`src/rtl/seq_unsigned_divider.sv`:
```
// -----------------------------------------------------------------------------
// seq_unsigned_divider
//
// Iterative restoring divider, the inverse of the product_gen unsigned
// multiplier. A 2*WORD_SIZE-bit dividend is divided by a WORD_SIZE-bit
// divisor, producing one quotient bit per clock. Valid/ready handshakes on
// both the operand and the result side.
//
// State table:
//   state  | meaning
//   -------+-----------------------------------------------------------------
//   S_IDLE | waiting for operands, in_ready=1, previous results still shown
//   S_CALC | one restoring step per clock, WORD_SIZE steps total
//   S_DONE | result/flags valid and held until out_ready
//
// Ports:
//   clk        in   1            clock, all state on posedge
//   rst_n      in   1            asynchronous active-low reset
//   in_valid   in   1            dividend/divisor present
//   in_ready   out  1            high only in S_IDLE
//   dividend   in   2*WORD_SIZE  unsigned dividend, sampled on accept edge
//   divisor    in   WORD_SIZE    unsigned divisor, sampled on accept edge
//   out_valid  out  1            result valid, held until taken
//   out_ready  in   1            consumer takes result
//   quotient   out  WORD_SIZE    unsigned quotient (all ones on error)
//   remainder  out  WORD_SIZE    unsigned remainder (zero on error)
//   div_zero   out  1            divisor was zero
//   overflow   out  1            quotient would not fit in WORD_SIZE bits
// -----------------------------------------------------------------------------
module seq_unsigned_divider #(
  parameter int WORD_SIZE = 29
) (
  input  logic                     clk,
  input  logic                     rst_n,
  input  logic                     in_valid,
  output logic                     in_ready,
  input  logic [2*WORD_SIZE-1:0]   dividend,
  input  logic [WORD_SIZE-1:0]     divisor,
  output logic                     out_valid,
  input  logic                     out_ready,
  output logic [WORD_SIZE-1:0]     quotient,
  output logic [WORD_SIZE-1:0]     remainder,
  output logic                     div_zero,
  output logic                     overflow
);

  localparam int W  = WORD_SIZE;
  localparam int CW = (W > 2) ? $clog2(W) : 1;

  typedef enum logic [1:0] {
    S_IDLE = 2'd0,
    S_CALC = 2'd1,
    S_DONE = 2'd2
  } state_t;

  state_t r_state;
  state_t w_state_nxt;

  // Working registers. r_rem holds the partial remainder; its extra (W+1)th
  // bit is never needed in storage because the remainder stays below the
  // divisor between steps. r_lo starts as the dividend low half and, as its
  // bits are consumed MSB-first, quotient bits fill in from the LSB, so after
  // the last step it holds the quotient.
  logic [W-1:0]  r_rem;
  logic [W-1:0]  r_lo;
  logic [W-1:0]  r_div;
  logic [CW-1:0] r_cnt;

  logic [W-1:0]  r_quotient;
  logic [W-1:0]  r_remainder;
  logic          r_div_zero;
  logic          r_overflow;

  logic          w_accept;
  logic          w_dz;
  logic          w_ov;
  logic          w_err;
  logic          w_last;
  logic [W:0]    w_t;
  logic          w_ge;
  logic [W-1:0]  w_r_next;
  logic [W-1:0]  w_q_next;

  assign w_accept = in_valid && (r_state == S_IDLE);

  // Zero divisor takes priority; overflow when the high half alone already
  // reaches the divisor, i.e. the quotient needs more than W bits.
  assign w_dz  = (divisor == '0);
  assign w_ov  = !w_dz && (dividend[2*W-1:W] >= divisor);
  assign w_err = w_dz || w_ov;

  assign w_last = (r_cnt == CW'(W - 1));

  // One restoring step: bring down the next dividend bit, subtract if it fits.
  assign w_t      = {r_rem, r_lo[W-1]};
  assign w_ge     = (w_t >= {1'b0, r_div});
  assign w_r_next = w_ge ? W'(w_t - {1'b0, r_div}) : w_t[W-1:0];
  assign w_q_next = {r_lo[W-2:0], w_ge};

  // State register
  always_ff @(posedge clk or negedge rst_n) begin
    if (!rst_n) begin
      r_state <= S_IDLE;
    end else begin
      r_state <= w_state_nxt;
    end
  end

  // Next state and handshake outputs
  always_comb begin
    w_state_nxt = r_state;
    in_ready    = 1'b0;
    out_valid   = 1'b0;
    case (r_state)
      S_IDLE: begin
        in_ready = 1'b1;
        if (in_valid) begin
          w_state_nxt = w_err ? S_DONE : S_CALC;
        end
      end
      S_CALC: begin
        if (w_last) begin
          w_state_nxt = S_DONE;
        end
      end
      S_DONE: begin
        out_valid = 1'b1;
        if (out_ready) begin
          w_state_nxt = S_IDLE;
        end
      end
      default: begin
        w_state_nxt = S_IDLE;
      end
    endcase
  end

  // Datapath
  always_ff @(posedge clk or negedge rst_n) begin
    if (!rst_n) begin
      r_rem       <= '0;
      r_lo        <= '0;
      r_div       <= '0;
      r_cnt       <= '0;
      r_quotient  <= '0;
      r_remainder <= '0;
      r_div_zero  <= 1'b0;
      r_overflow  <= 1'b0;
    end else if (w_accept) begin
      r_rem      <= dividend[2*W-1:W];
      r_lo       <= dividend[W-1:0];
      r_div      <= divisor;
      r_cnt      <= '0;
      r_div_zero <= w_dz;
      r_overflow <= w_ov;
      if (w_err) begin
        r_quotient  <= '1;
        r_remainder <= '0;
      end
    end else if (r_state == S_CALC) begin
      r_rem <= w_r_next;
      r_lo  <= w_q_next;
      r_cnt <= r_cnt + CW'(1);
      // Results are only published on the final step so the outputs never
      // show a half-built quotient.
      if (w_last) begin
        r_quotient  <= w_q_next;
        r_remainder <= w_r_next;
      end
    end
  end

  assign quotient  = r_quotient;
  assign remainder = r_remainder;
  assign div_zero  = r_div_zero;
  assign overflow  = r_overflow;

endmodule

```
`config.mk`:
```
export PLATFORM = asap7
export DESIGN_NAME = seq_unsigned_divider
export DESIGN_NICKNAME = d
export VERILOG_FILES = /design/src/rtl/seq_unsigned_divider.sv
export SDC_FILE = /design/constraint.sdc
export NUM_CORES = 1
export LEC_CHECK = 0
export BUFFER_PORTS_ARGS = -buffer_cell BUFx2_ASAP7_75t_R
export CORE_ASPECT_RATIO = 2
export CORE_MARGIN = 1
export CORE_UTILIZATION = 54
export CORNER = BC
export CTS_CLUSTER_SIZE = 30
export DETAILED_ROUTE_END_ITERATION = 12
export GPL_TIMING_DRIVEN = 1
export HOLD_SLACK_MARGIN = 12.0
export PLACE_DENSITY = 0.78
export SLEW_MARGIN = 20
export SYNTH_ARGS = -nofsm -noshare
export SYNTH_HDL_FRONTEND = slang
export SYNTH_SLANG_ARGS = --single-unit
```
`constraint.sdc`:
```
# times in ps, capacitances in fF
create_clock -name clk -period 270 [get_ports clk]
set_input_delay 13.5 -clock clk [delete_from_list [all_inputs] [get_ports clk]]
set_output_delay 13.5 -clock clk [all_outputs]
set_load 1 [all_outputs]
```
`asap7_excerpts/config.mk`:
```
# Some lines of asap7/config.mk
# A value set with ?= is a default, which the design's own settings replace.
export DONT_USE_CELLS          = *x1p*_ASAP7* *xp*_ASAP7*
export DONT_USE_CELLS          += SDF* ICG*
export IO_PLACER_H             ?= M4
export IO_PLACER_V             ?= M5
export PLACE_DENSITY ?= 0.60
export MIN_ROUTING_LAYER       ?= M2
export MIN_CLK_ROUTING_LAYER   ?= M4
export MAX_ROUTING_LAYER       ?= M7
```
`asap7_excerpts/tech.lef`:
```
# Some lines of asap7/lef/asap7_tech_1x_201209.lef
LAYER M2
  TYPE ROUTING ;
  DIRECTION HORIZONTAL ;
  WIDTH 0.018 ;
  PITCH 0.045 0.036 ;
END M2
LAYER M3
  TYPE ROUTING ;
  DIRECTION VERTICAL ;
  PITCH 0.036 ;
  WIDTH 0.018 ;
END M3
LAYER M4
  TYPE ROUTING ;
  DIRECTION HORIZONTAL ;
  PITCH 0.048 ;
  WIDTH 0.024 ;
END M4
LAYER M5
  TYPE ROUTING ;
  DIRECTION VERTICAL ;
  PITCH 0.048 ;
  WIDTH 0.024 ;
END M5
LAYER M6
  TYPE ROUTING ;
  DIRECTION HORIZONTAL ;
  PITCH 0.064 ;
  WIDTH 0.032 ;
END M6
LAYER M7
  TYPE ROUTING ;
  DIRECTION VERTICAL ;
  PITCH 0.064 ;
  WIDTH 0.032 ;
  TYPE ROUTING ;
  DIRECTION VERTICAL ;
END M7
# Some lines of asap7/lef/asap7sc7p5t_28_R_1x_220121a.lef
SITE asap7sc7p5t
  CLASS CORE ;
  SIZE 0.054 BY 0.270 ;
END asap7sc7p5t
```
`asap7_excerpts/setRC.tcl`:
```
# Some lines of asap7/setRC.tcl
# Resistance in kohm and capacitance in fF, per um of wire. Final timing uses extracted values instead.
set_layer_rc -layer M2 -resistance 4.62311E-02 -capacitance 1.84542E-01
set_layer_rc -layer M3 -resistance 3.63251E-02 -capacitance 1.53955E-01
set_layer_rc -layer M4 -resistance 2.03083E-02 -capacitance 1.89434E-01
set_layer_rc -layer M5 -resistance 1.93005E-02 -capacitance 1.71593E-01
set_layer_rc -layer M6 -resistance 1.18619E-02 -capacitance 1.76146E-01
set_layer_rc -layer M7 -resistance 1.25311E-02 -capacitance 1.47030E-01
set_wire_rc -signal -resistance 3.23151E-02 -capacitance 1.73323E-01
set_wire_rc -clock -resistance 5.13971E-02 -capacitance 1.44549E-01
```
`asap7_excerpts/cells.lib`:
```
/* Excerpt of the cell library that the flow read, with its values unchanged. Cells: for some kinds
   of gate, the type with the most total area after synthesis of the first run. Some cells of the
   worst setup path after synthesis of the first run are included. Delay tables are given for some
   arcs of that path, cut to the rows and columns near its slews and loads. Where several tables fit
   an arc's edges, the slowest sets its delay; tables that set no delay on this path are left out.
   Units and nominal conditions, the same in each file, are given once. Everything else is left out.
   */
/* asap7/lib/NLDM/asap7sc7p5t_AO_RVT_FF_nldm_211120.lib.gz */
library (asap7sc7p5t_AO_RVT_FF_nldm_211120) {
  delay_model : table_lookup;
  capacitive_load_unit (1,ff);
  leakage_power_unit : "1pW";
  time_unit : "1ps";
  voltage_unit : "1V";
  nom_temperature : 0;
  nom_voltage : 0.77;
  operating_conditions (PVT_0P77V_0C) {
    process : 1;
    temperature : 0;
    voltage : 0.77;
  }
  cell (AO21x1_ASAP7_75t_R) {
    area : 0.08748;
    leakage_power () {
      value : 82.0151;
    }
    pin (Y) {
      direction : output;
      function : "(A1 * A2) + (B)";
      max_capacitance : 46.08;
    }
    pin (A1) {
      direction : input;
      capacitance : 0.620008;
      rise_capacitance : 0.620008;
      fall_capacitance : 0.611597;
    }
    pin (A2) {
      direction : input;
      capacitance : 0.634173;
      rise_capacitance : 0.634173;
      fall_capacitance : 0.634001;
    }
    pin (B) {
      direction : input;
      capacitance : 0.634463;
      rise_capacitance : 0.626818;
      fall_capacitance : 0.634463;
    }
  }
}
/* asap7/lib/NLDM/asap7sc7p5t_OA_RVT_FF_nldm_211120.lib.gz */
library (asap7sc7p5t_OA_RVT_FF_nldm_211120) {
  lu_table_template (delay_template_7x7_x1) {
    variable_1 : input_net_transition;
    variable_2 : total_output_net_capacitance;
  }
  cell (OA211x2_ASAP7_75t_R) {
    area : 0.11664;
    leakage_power () {
      value : 109.87;
    }
    pin (Y) {
      direction : output;
      function : "(A1 * B * C) + (A2 * B * C)";
      max_capacitance : 92.16;
      timing () {
        related_pin : "A2";
        timing_sense : positive_unate;
        timing_type : combinational;
        cell_fall (delay_template_7x7_x1) {
          index_1 ("10, 20");
          index_2 ("2.88, 5.76");
          values ( \
            "26.3436, 30.8953", \
            "29.4031, 33.9049" \
          );
        }
      }
    }
    pin (A1) {
      direction : input;
      capacitance : 0.541166;
      rise_capacitance : 0.536639;
      fall_capacitance : 0.541166;
    }
    pin (A2) {
      direction : input;
      capacitance : 0.570419;
      rise_capacitance : 0.570067;
      fall_capacitance : 0.570419;
    }
    pin (B) {
      direction : input;
      capacitance : 0.437017;
      rise_capacitance : 0.437017;
      fall_capacitance : 0.430291;
    }
    pin (C) {
      direction : input;
      capacitance : 0.447261;
      rise_capacitance : 0.447261;
      fall_capacitance : 0.439142;
    }
  }
}
/* asap7/lib/NLDM/asap7sc7p5t_SIMPLE_RVT_FF_nldm_211120.lib.gz */
library (asap7sc7p5t_SIMPLE_RVT_FF_nldm_250407) {
  lu_table_template (delay_template_7x7) {
    variable_1 : input_net_transition;
    variable_2 : total_output_net_capacitance;
  }
  cell (AND2x2_ASAP7_75t_R) {
    area : 0.08748;
    pin (Y) {
      direction : output;
      function : "(A * B)";
      max_capacitance : 92.16;
      timing () {
        related_pin : "B";
        timing_sense : positive_unate;
        timing_type : combinational;
        cell_rise (delay_template_7x7) {
          index_1 ("10, 20");
          index_2 ("1.44, 2.88");
          values ( \
            "16.0074, 18.5079", \
            "18.674, 21.1732" \
          );
        }
      }
    }
    pin (A) {
      direction : input;
      capacitance : 0.565527;
      rise_capacitance : 0.565527;
      fall_capacitance : 0.554236;
    }
    pin (B) {
      direction : input;
      capacitance : 0.577011;
      rise_capacitance : 0.576139;
      fall_capacitance : 0.577011;
    }
  }
  cell (FAx1_ASAP7_75t_R) {
    area : 0.20412;
    pin (CON) {
      direction : output;
      function : "(!A * !B) + (!A * !CI) + (!B * !CI)";
      max_capacitance : 46.08;
      timing () {
        related_pin : "CI";
        timing_sense : negative_unate;
        timing_type : combinational;
        when : "(A * !B)";
        cell_fall (delay_template_7x7) {
          index_1 ("5, 10, 20");
          index_2 ("1.44, 2.88, 5.76");
          values ( \
            "14.0294, 19.9788, 31.7355", \
            "15.5025, 21.48, 33.2613", \
            "18.5059, 24.4997, 36.3204" \
          );
        }
      }
    }
    pin (SN) {
      direction : output;
      function : "(A * B * !CI) + (A * !B * CI) + (!A * B * CI) + (!A * !B * !CI)";
      max_capacitance : 46.08;
    }
    pin (A) {
      direction : input;
      capacitance : 2.04328;
      rise_capacitance : 2.04328;
      fall_capacitance : 2.0414;
    }
    pin (B) {
      direction : input;
      capacitance : 2.24198;
      rise_capacitance : 2.23871;
      fall_capacitance : 2.24198;
    }
    pin (CI) {
      direction : input;
      capacitance : 1.65129;
      rise_capacitance : 1.64904;
      fall_capacitance : 1.65129;
    }
  }
  cell (OR3x1_ASAP7_75t_R) {
    area : 0.08748;
    pin (Y) {
      direction : output;
      function : "(A) + (B) + (C)";
      max_capacitance : 46.08;
      timing () {
        related_pin : "C";
        timing_sense : positive_unate;
        timing_type : combinational;
        cell_fall (delay_template_7x7) {
          index_1 ("10, 20");
          index_2 ("0.72, 1.44, 2.88");
          values ( \
            "20.6325, 23.1986, 27.4568", \
            "22.3352, 24.8895, 29.1497" \
          );
        }
      }
    }
    pin (A) {
      direction : input;
      capacitance : 0.653695;
      rise_capacitance : 0.653695;
      fall_capacitance : 0.652467;
    }
    pin (B) {
      direction : input;
      capacitance : 0.613187;
      rise_capacitance : 0.60146;
      fall_capacitance : 0.613187;
    }
    pin (C) {
      direction : input;
      capacitance : 0.646268;
      rise_capacitance : 0.633163;
      fall_capacitance : 0.646268;
    }
  }
  cell (XNOR2x2_ASAP7_75t_R) {
    area : 0.16038;
    cell_leakage_power : 154.365;
    leakage_power () {
      value : 154.365;
    }
    pin (Y) {
      direction : output;
      function : "(A * B) + (!A * !B)";
      max_capacitance : 92.16;
    }
    pin (A) {
      direction : input;
      capacitance : 1.08224;
      rise_capacitance : 1.07583;
      fall_capacitance : 1.08224;
    }
    pin (B) {
      direction : input;
      capacitance : 1.01434;
      rise_capacitance : 1.01434;
      fall_capacitance : 0.918217;
    }
  }
}
/* asap7/lib/NLDM/asap7sc7p5t_SEQ_RVT_FF_nldm_220123.lib */
library (asap7sc7p5t_SEQ_RVT_FF_nldm_220123) {
  cell (DFFASRHQNx1_ASAP7_75t_R) {
    area : 0.37908;
    leakage_power () {
      value : 190.671;
    }
    pin (QN) {
      direction : output;
      function : "IQN";
      max_capacitance : 46.08;
    }
    pin (CLK) {
      direction : input;
      capacitance : 0.503152;
      rise_capacitance : 0.503152;
      fall_capacitance : 0.502958;
    }
    pin (D) {
      direction : input;
      capacitance : 0.623429;
      rise_capacitance : 0.623429;
      fall_capacitance : 0.620511;
    }
    pin (RESETN) {
      direction : input;
      capacitance : 0.802909;
      rise_capacitance : 0.802909;
      fall_capacitance : 0.800303;
    }
    pin (SETN) {
      direction : input;
      capacitance : 1.16446;
      rise_capacitance : 1.16211;
      fall_capacitance : 1.16446;
    }
    ff (IQN,IQNN) {
      clear : "!SETN";
      clocked_on : "CLK";
      next_state : "!D";
      preset : "!RESETN";
    }
  }
}
```
; ---- Cells and area after synthesis of the first run, for the excerpt's cell types
[synth_cells_by_type]
columns = cell_type, count, total_area_um2
row1 = DFFASRHQNx1, 154, 58.378
row2 = AO21x1, 134, 11.722
row3 = XNOR2x2, 57, 9.142
row4 = OA211x2, 74, 8.631
row5 = AND2x2, 73, 6.386
row6 = OR3x1, 39, 3.412
row7 = FAx1, 1, 0.204
row8 = other types (41), 662, 63.233
row9 = all cells, 1194, 161.109

; ---- Slew, load and delay along the worst setup path after synthesis of the first run
; No wires, ideal clock.
[synth_launch]
path_kind = register -> register
launch_clock_arrival_ps = 0.0
[synth_path_arcs]
columns = cell_type, arc, edges, input_transition_ps, fanout, load_fF, cell_delay_ps, out_arrival_ps
row1 = DFFASRHQNx1, CLK->QN, rise->fall, 0.0, 2, 1.29, 38.1, 38.1
row2 = INVx1, A->Y, fall->rise, 18.1, 3, 1.76, 12.0, 50.1
row3 = AND2x2, B->Y, rise->rise, 15.1, 1, 1.65, 17.7, 67.8
row4 = FAx1, CI->CON, rise->fall, 9.3, 2, 2.00, 17.6, 85.5
row5 = MAJx2, C->Y, fall->fall, 30.5, 3, 1.79, 26.0, 111.4
row6 = OA211x2, A2->Y, fall->fall, 10.4, 5, 3.51, 27.5, 138.9
row7 = OA211x2, A2->Y, fall->fall, 16.4, 5, 4.18, 30.4, 169.2
row8 = OA31x2, A3->Y, fall->fall, 18.0, 7, 6.07, 27.1, 196.3
row9 = OR2x6, A->Y, fall->fall, 20.9, 5, 4.20, 23.9, 220.2
row10 = BUFx4f, A->Y, fall->fall, 9.3, 10, 6.24, 16.8, 237.0
row11 = OR3x1, C->Y, fall->fall, 11.1, 1, 0.44, 19.8, 256.8
row12 = OA211x2, C->Y, fall->fall, 7.8, 1, 1.33, 27.8, 284.6
row13 = OAI22x1, A2->Y, fall->rise, 11.0, 1, 0.62, 8.8, 293.4
[synth_path_end]
arrival_time_ps = 293.4
required_time_ps = 254.7
slack_ps = -38.8

==> results of run 1 <==
[Yosys cell counts (all sizes together), types with 9 or more instances]
master	count	area (um2)
INV	178	7.815
DFFASRHQN	154	58.38
AO21	134	11.72
OA211	74	8.631
AND2	73	6.386
BUF	67	5.278
XNOR2	61	9.842
OA21	50	5.103
AND3	46	4.024
OR3	39	3.412
NOR2	38	3.383
OA22	33	4.811
OR2	27	2.479
OAI21	26	3.033
NAND2	23	2.012
AND4	19	1.954
AO22	17	2.260
AO221	16	2.333
AOI21	14	1.633
AO31	13	3.033
AO32	12	1.400
OR4	12	1.225
OA31	11	2.406
MAJ	9	1.181
[flip-flops by register name, indices dropped and copies added, names as in the netlist]
register and flops:
remainder 29, r_rem 29, div_zero 1, r_state 2
r_div 29, quotient 29, r_cnt 5, r_lo 29
overflow 1
[logic make-up (layout without fill, tap and decap cells)]
family | Yosys count | count (layout) | synth area share
buf+inv | 245 | 887 | 0.08127
compound gates | 427 | 428 | 0.3153
simple gates | 291 | 293 | 0.1662
flops | 154 | 154 | 0.3624
fa+ha+maj | 10 | 10 | 0.008597
other cells | 1 | 154 | 0.0002715
xor+xnor | 66 | 66 | 0.06606
[path summary, 6_finish.rpt]
| path | end |
|---|---|
| hold / removal | r_div[18]$_DFFE_PN0P_ |
| min in group asynchronous | remainder[12]$_DFFE_PN0P_ |
| setup / recovery | r_rem[20]$_DFFE_PN0P_ |
| setup reg to reg | r_rem[20]$_DFFE_PN0P_ |
| hold reg to reg | remainder[27]$_DFFE_PN0P_ |
| max in group asynchronous | r_div[18]$_DFFE_PN0P_ |
[power groups by stage]
stage | clock, mW | sequential (mW) | combinational (mW)
final | 1.09 | 1.63 | 6.65
after global routing | 1.12 | 1.65 | 6.81
after CTS | 1.09 | 1.63 | 6.48
after detailed placement | 0 | 1.64 | 5.97
after global placement | 0 | 1.63 | 5.89
after floorplan | 0 | 1.60 | 4.70
[metal layers]
layer | vias to the layer above | GRT usage | share of wire
M7 | - | 0 | 0
M6 | 0 | 0 | 0
M5 | 0 | 0.06417 | 0.052
M4 | 218 | 0.04847 | 0.15
M3 | 1552 | 0.3878 | 0.54
M2 | 8310 | 0.3298 | 0.26
M1 | 5618 | - | -
[per-stage QoR]
stage | util | hold slack (ps) | power (mW) | std cells
after floorplan | - | -3.404 | 6.304 | 1347
after global placement | 0.6623 | 28.36 | 7.526 | 1794
after detailed placement | 0.6623 | 28.46 | 7.606 | 1794
after CTS | 0.7746 | 12.20 | 9.197 | 2165
after global routing | 0.7772 | 12.66 | 9.575 | 2172
final | 0.7772 | 14.48 | 9.382 | 2172
[cell type report]
cell class | instances | share of cell area
tie cells | 154 | 0.02935
multi-input cells | 797 | 0.3953
clock inverters | 10 | 0.006099
inverters | 178 | 0.03406
repair buffers | 677 | 0.2312
flip-flops and latches | 154 | 0.2544
well taps | 180 | 0.02287
clock buffers | 22 | 0.02675
[critical path: stages, from the launching register on]
cell and delay (ps):
DFFASRHQNx1 43, INVx1 12, AND2x2 19, FAx1 16, MAJx2 27, OA211x2 26, OA211x2 25, OR5x1 42
BUFx3 19, AOI21x1 9, OR3x1 14, XNOR2x2 22, AO221x1 18
[what timing repair did]
item	CTS	global route
resized for setup	10	3
gates cloned	3	0
setup endpoints to repair	60	62
endpoints found under the hold margin	143	1
pin swaps	24	15
hold buffers	327	1
setup buffers	9	6
==> impl_metrics.csv, run 1 <==
group,metric,value,unit
power_and_ir_drop,switchingPower,3.747,mW
setup_path,critPathMaxFanout,4,
routing,drc,0,
cts,clock_sinks,154,
routing,m3WireLength,2.886,mm
final_layout,diodes,0,
setup_path,crit_start,"r_div[0]$_DFFE_PN0P_",
setup_path,reg2reg_slack,-42,ps
global_route,grt_max_degree,49,
routing,vias,15700,
die,core-area,295.2,um2
synth,ys_seq_area_frac,0.3624,
synth,synth_cell_types,48,
timing,rsz0062_at_grt,"true",
setup_path,cp.required,315,ps
place,dpl_cell_area,195.5,um2
power_and_ir_drop,power.switching_fraction,0.3994,
hold_path,worstHoldStart,"divisor[18]",
routing,drtIter0Drc,424,
timing,setup_viol,60,
place,dp_hpwl,3.599,mm
synth,synth_area_per_cell,0.1349,um2
setup_path,end_kind,"register",
final_layout,final_area,229.5,um2
place,port_buffers,152,
setup_path,start_kind,"register",
cts,cts_buffers,17,
global_route,first_global_vias,14700,
final_layout,multi_input_area,90.70,um2
power_and_ir_drop,combPwrFrac,0.709,
final_layout,final_cell_mix,"BUFx2 (480), BUFx3 (184), INVx1 (176), DFFASRHQNx1 (154), TIEHIx1 (154)",
setup_path,cp.arrival,356,ps
timing,period_minus_slack,311.5,ps
synth,synth_seq_cells,154,
run_status,failed_checks,"setup timing",
power_and_ir_drop,peakVddDrop,11.26,mV
synth,synthFlopType,"DFFASRHQNx1",
cts,cts-root-buf,"BUFx8",
global_route,grt.total_usage,0.1715,
global_route,grt_pass1_wl,7.916,mm
routing,postRouteAntennaNets,0,
routing,via_per_inst,7.227,
place,place_ws,-37.81,ps
routing,firstDrtPassIters,6,
cts,insertion_delay,63,ps
cts,clk_pin_slew,12,ps
synth,netlist_instances,1194,
timing,worst_slack,-41.50,ps
global_route,gr-total-overflow,0,
run,drv_cap,0,
place,gp_congestion,0.6351,
final_layout,area_delta_synth_final,42.43,%
synth,yosys_warnings,1,
die,fp.dieH,26.43,um
hold_path,hp-class,"input pin to register",
routing,wl_m4,796,um
final_layout,final_common_cell,"BUFx2",
routing,drt-m2-wl,1.374,mm
die,top_level_ports,153,
power_and_ir_drop,p_seq_frac,0.174,
timing,finalSetupTns,-1916,ps
setup_path,rr_worst_depth,12,
power_and_ir_drop,cellLeakagePower,131.0,nW
setup_path,rr_startpoint,"r_div[0]$_DFFE_PN0P_",
timing,clock_skew,8.090,ps
routing,totalWireLength,5.338,mm
power_and_ir_drop,powerDensity,40880,mW/mm2
timing,slew_violations,0,
setup_path,crit_type,"register to register",
routing,wl_per_cell,2.458,um
cts,max-clock-path-buffers,2,
final_layout,fillCellCount,1186,
cts,cts_tree,"done",
timing,period_share,1.154,
die,rows,90,
final_layout,fin_nets,2071,
synth,netlist_area,161.1,um2
final_layout,seq_area,58.38,um2
synth,async_flop_share,1.000,
run_status,status,"complete, but fails checks",
cts,h-tree-depth,4,
die,die_w,14.21,um
hold_path,hold_path_depth,6,
die,floorplan.initialDensity,0.5457,
timing,slew_headroom,0.3731,
timing,worst_slew_pin_slew,200.6,ps
die,dieArea,375.6,um2
power_and_ir_drop,clkPwrFrac,0.117,
timing,max_freq,3.210,GHz
timing,hold_viol_final,0,
final_layout,layout-drive-gt1-share,0.5427,
power_and_ir_drop,intPower,5.635,mW
(Power assumes the default switching activity.)
==> run 2, diff against run 1 <==
--- a/config.mk
+++ b/config.mk
@@ -15,6 +15,7 @@
 export GPL_TIMING_DRIVEN = 1
 export HOLD_SLACK_MARGIN = 12.0
 export PLACE_DENSITY = 0.78
+export RECOVER_POWER = 25
 export SLEW_MARGIN = 20
 export SYNTH_ARGS = -nofsm -noshare
 export SYNTH_HDL_FRONTEND = slang
==> run 2 against run 1 <==
Largest cell class unchanged. Wire length barely moved. Critical path type unchanged. Largest power group unchanged. The flow still finishes with violations (setup timing). Worst hold slack barely moved. Die area unchanged.
==> impl_metrics.csv, run 2 (synthesis results as in run 1) <==
group,metric,value,unit
final_layout,final_core_util,0.7765,
cts,max-clock-path-buffers,2,
setup_path,critPathMaxFanout,4,
routing,vias,15690,
final_layout,area_delta_synth_final,42.31,%
timing,max_freq,3.214,GHz
global_route,gr-total-overflow,0,
timing,slew_violations,0,
setup_path,start_kind,"register",
setup_path,cp.required,315,ps
global_route,first_global_vias,14700,
setup_path,crit_path_frequent_cell,"OA211x2",
setup_path,crit_type,"register to register",
timing,worst_slew_pin_slew,200.5,ps
place,dp_hpwl,3.599,mm
final_layout,diodes,0,
final_layout,final_cell_mix,"BUFx2 (486), BUFx3 (180), INVx1 (176), DFFASRHQNx1 (154), TIEHIx1 (154)",
setup_path,rr_startpoint,"r_div[0]$_DFFE_PN0P_",
die,top_level_ports,153,
run_status,status,"complete, but fails checks",
routing,m3WireLength,2.889,mm
die,dieArea,375.6,um2
power_and_ir_drop,peakVddDrop,11.26,mV
routing,totalWireLength,5.339,mm
final_layout,fillCellCount,1192,
global_route,grt_pass1_wl,7.916,mm
final_layout,final_area,229.3,um2
run,drv_cap,0,
setup_path,rr_worst_depth,12,
timing,worst_slack,-41.10,ps
final_layout,final_common_cell,"BUFx2",
routing,wl_m4,792,um
power_and_ir_drop,finalPower,9.380,mW
cts,clock_sinks,154,
setup_path,slowest_delay,43,ps
die,fp.dieH,26.43,um
cts,cts_buffers,17,
cts,cts-root-buf,"BUFx8",
final_layout,layout-drive-gt1-share,0.5427,
cts,cts_tree,"done",
hold_path,hold_path_depth,6,
place,port_buffers,152,
setup_path,r2r_end,"r_rem[20]$_DFFE_PN0P_",
routing,drtIter0Drc,423,
timing,clock_skew,8.090,ps
cts,clk_pin_slew,12,ps
global_route,grt_max_degree,49,
die,die_w,14.21,um
power_and_ir_drop,powerDensity,40910,mW/mm2
timing,slew_headroom,0.3733,
global_route,grt.total_usage,0.1715,
routing,drt-m2-wl,1.379,mm
timing,period_minus_slack,311.1,ps
die,rows,90,
final_layout,fin_nets,2071,
hold_path,hold_path_end,"r_div[18]$_DFFE_PN0P_",
setup_path,cp.arrival,356,ps
cts,h-tree-depth,4,
setup_path,end_kind,"register",
die,core-area,295.2,um2
routing,via_per_inst,7.226,
place,gp_congestion,0.6351,
place,dpl_cell_area,195.5,um2
routing,drc,0,
routing,wl_per_cell,2.458,um
timing,hold_viol_final,0,
hold_path,worstHoldStart,"divisor[18]",
setup_path,crit_chain,"INVx1, AND2x2, FAx1, MAJx2, OA211x2, OA211x2, OR5x1, BUFx3, AOI21x1, OR3x1, XNOR2x2, AO221x1",
routing,postRouteAntennaNets,0,
die,floorplan.initialDensity,0.5457,
timing,period_share,1.152,
hold_path,hp-class,"input pin to register",
cts,insertion_delay,63,ps
routing,firstDrtPassIters,6,
setup_path,reg2reg_slack,-41,ps
timing,rsz0062_at_grt,"true",
power_and_ir_drop,cellLeakagePower,130.8,nW
run_status,failed_checks,"setup timing",
setup_path,cpMaxStageDelayCell,"DFFASRHQNx1",
timing,setup_viol,60,
timing,finalSetupTns,-1892,ps
## run 2: changes by cell type in the layout (fill, tap and decap cells not counted)
cell | before | now
BUFx2 | 480 | 486
BUFx3 | 184 | 180
BUFx6f | 14 | 12
## run 2: per-stage QoR
step	worst slack, ps	hold slack, ps	cells
floorplan	-37.56	-3.404	1347
global placement	-35.28	28.36	1794
detailed placement	-37.81	28.46	1794
CTS	-32.82	12.20	2165
global route	-40.74	12.66	2172
finish	-41.10	14.44	2172
## run 2: worst max path at each step
stage | from | end | slack [ps] | cells after the start
final | r_div[0]$_DFFE_PN0P_ | r_rem[20]$_DFFE_PN0P_ | -41 | 12
after global placement | r_div[0]$_DFFE_PN0P_ | r_rem[19]$_DFFE_PN0P_ | -35 | 11
after global routing | r_div[0]$_DFFE_PN0P_ | r_rem[20]$_DFFE_PN0P_ | -41 | 12
after CTS | r_div[0]$_DFFE_PN0P_ | r_rem[20]$_DFFE_PN0P_ | -33 | 12
after floorplan | r_div[0]$_DFFE_PN0P_ | r_rem[19]$_DFFE_PN0P_ | -38 | 12
after detailed placement | r_div[0]$_DFFE_PN0P_ | r_rem[19]$_DFFE_PN0P_ | -38 | 11
## run 2: timing repair
action | CTS | global route
endpoints found under the hold margin | 143 | 1
endpoints found under the setup margin | 60 | 62
setup buffers | 9 | 6
gates cloned | 3 | 0
hold buffers | 327 | 1
resized for setup | 10 | 3
pin swaps | 24 | 15
## run 2: layer usage
layer,part of all wire,vias to the layer above,global-route usage
M3,0.54,1567,0.3878
M1,-,5618,-
M7,0,-,0
M4,0.15,219,0.04847
M5,0.052,0,0.06417
M2,0.26,8290,0.3298
M6,0,0,0
## run 2: critical path, delay by kind of cell, from the launching register on
family,cells,cell delay (ps)
flops,1,43
compound gates,4,78
fa+ha+maj,2,43
simple gates,3,75
buf+inv,2,31
xor+xnor,1,22
## run 2: power by group
group          switching, mW  internal (mW)  total [mW]
registers              0.290           1.34        1.63
clock network          0.423          0.671        1.09
logic                   3.03           3.62        6.65
## run 2: area by class of cell
class / instances / area (um2) / area share
multi-input cells: 797 / 90.70 / 0.3956
flip-flops and latches: 154 / 58.38 / 0.2546
repair buffers: 677 / 52.85 / 0.2305
inverters: 178 / 7.815 / 0.03409
tie cells: 154 / 6.736 / 0.02938
clock buffers: 22 / 6.138 / 0.02677
well taps: 180 / 5.249 / 0.02289
clock inverters: 10 / 1.400 / 0.006105
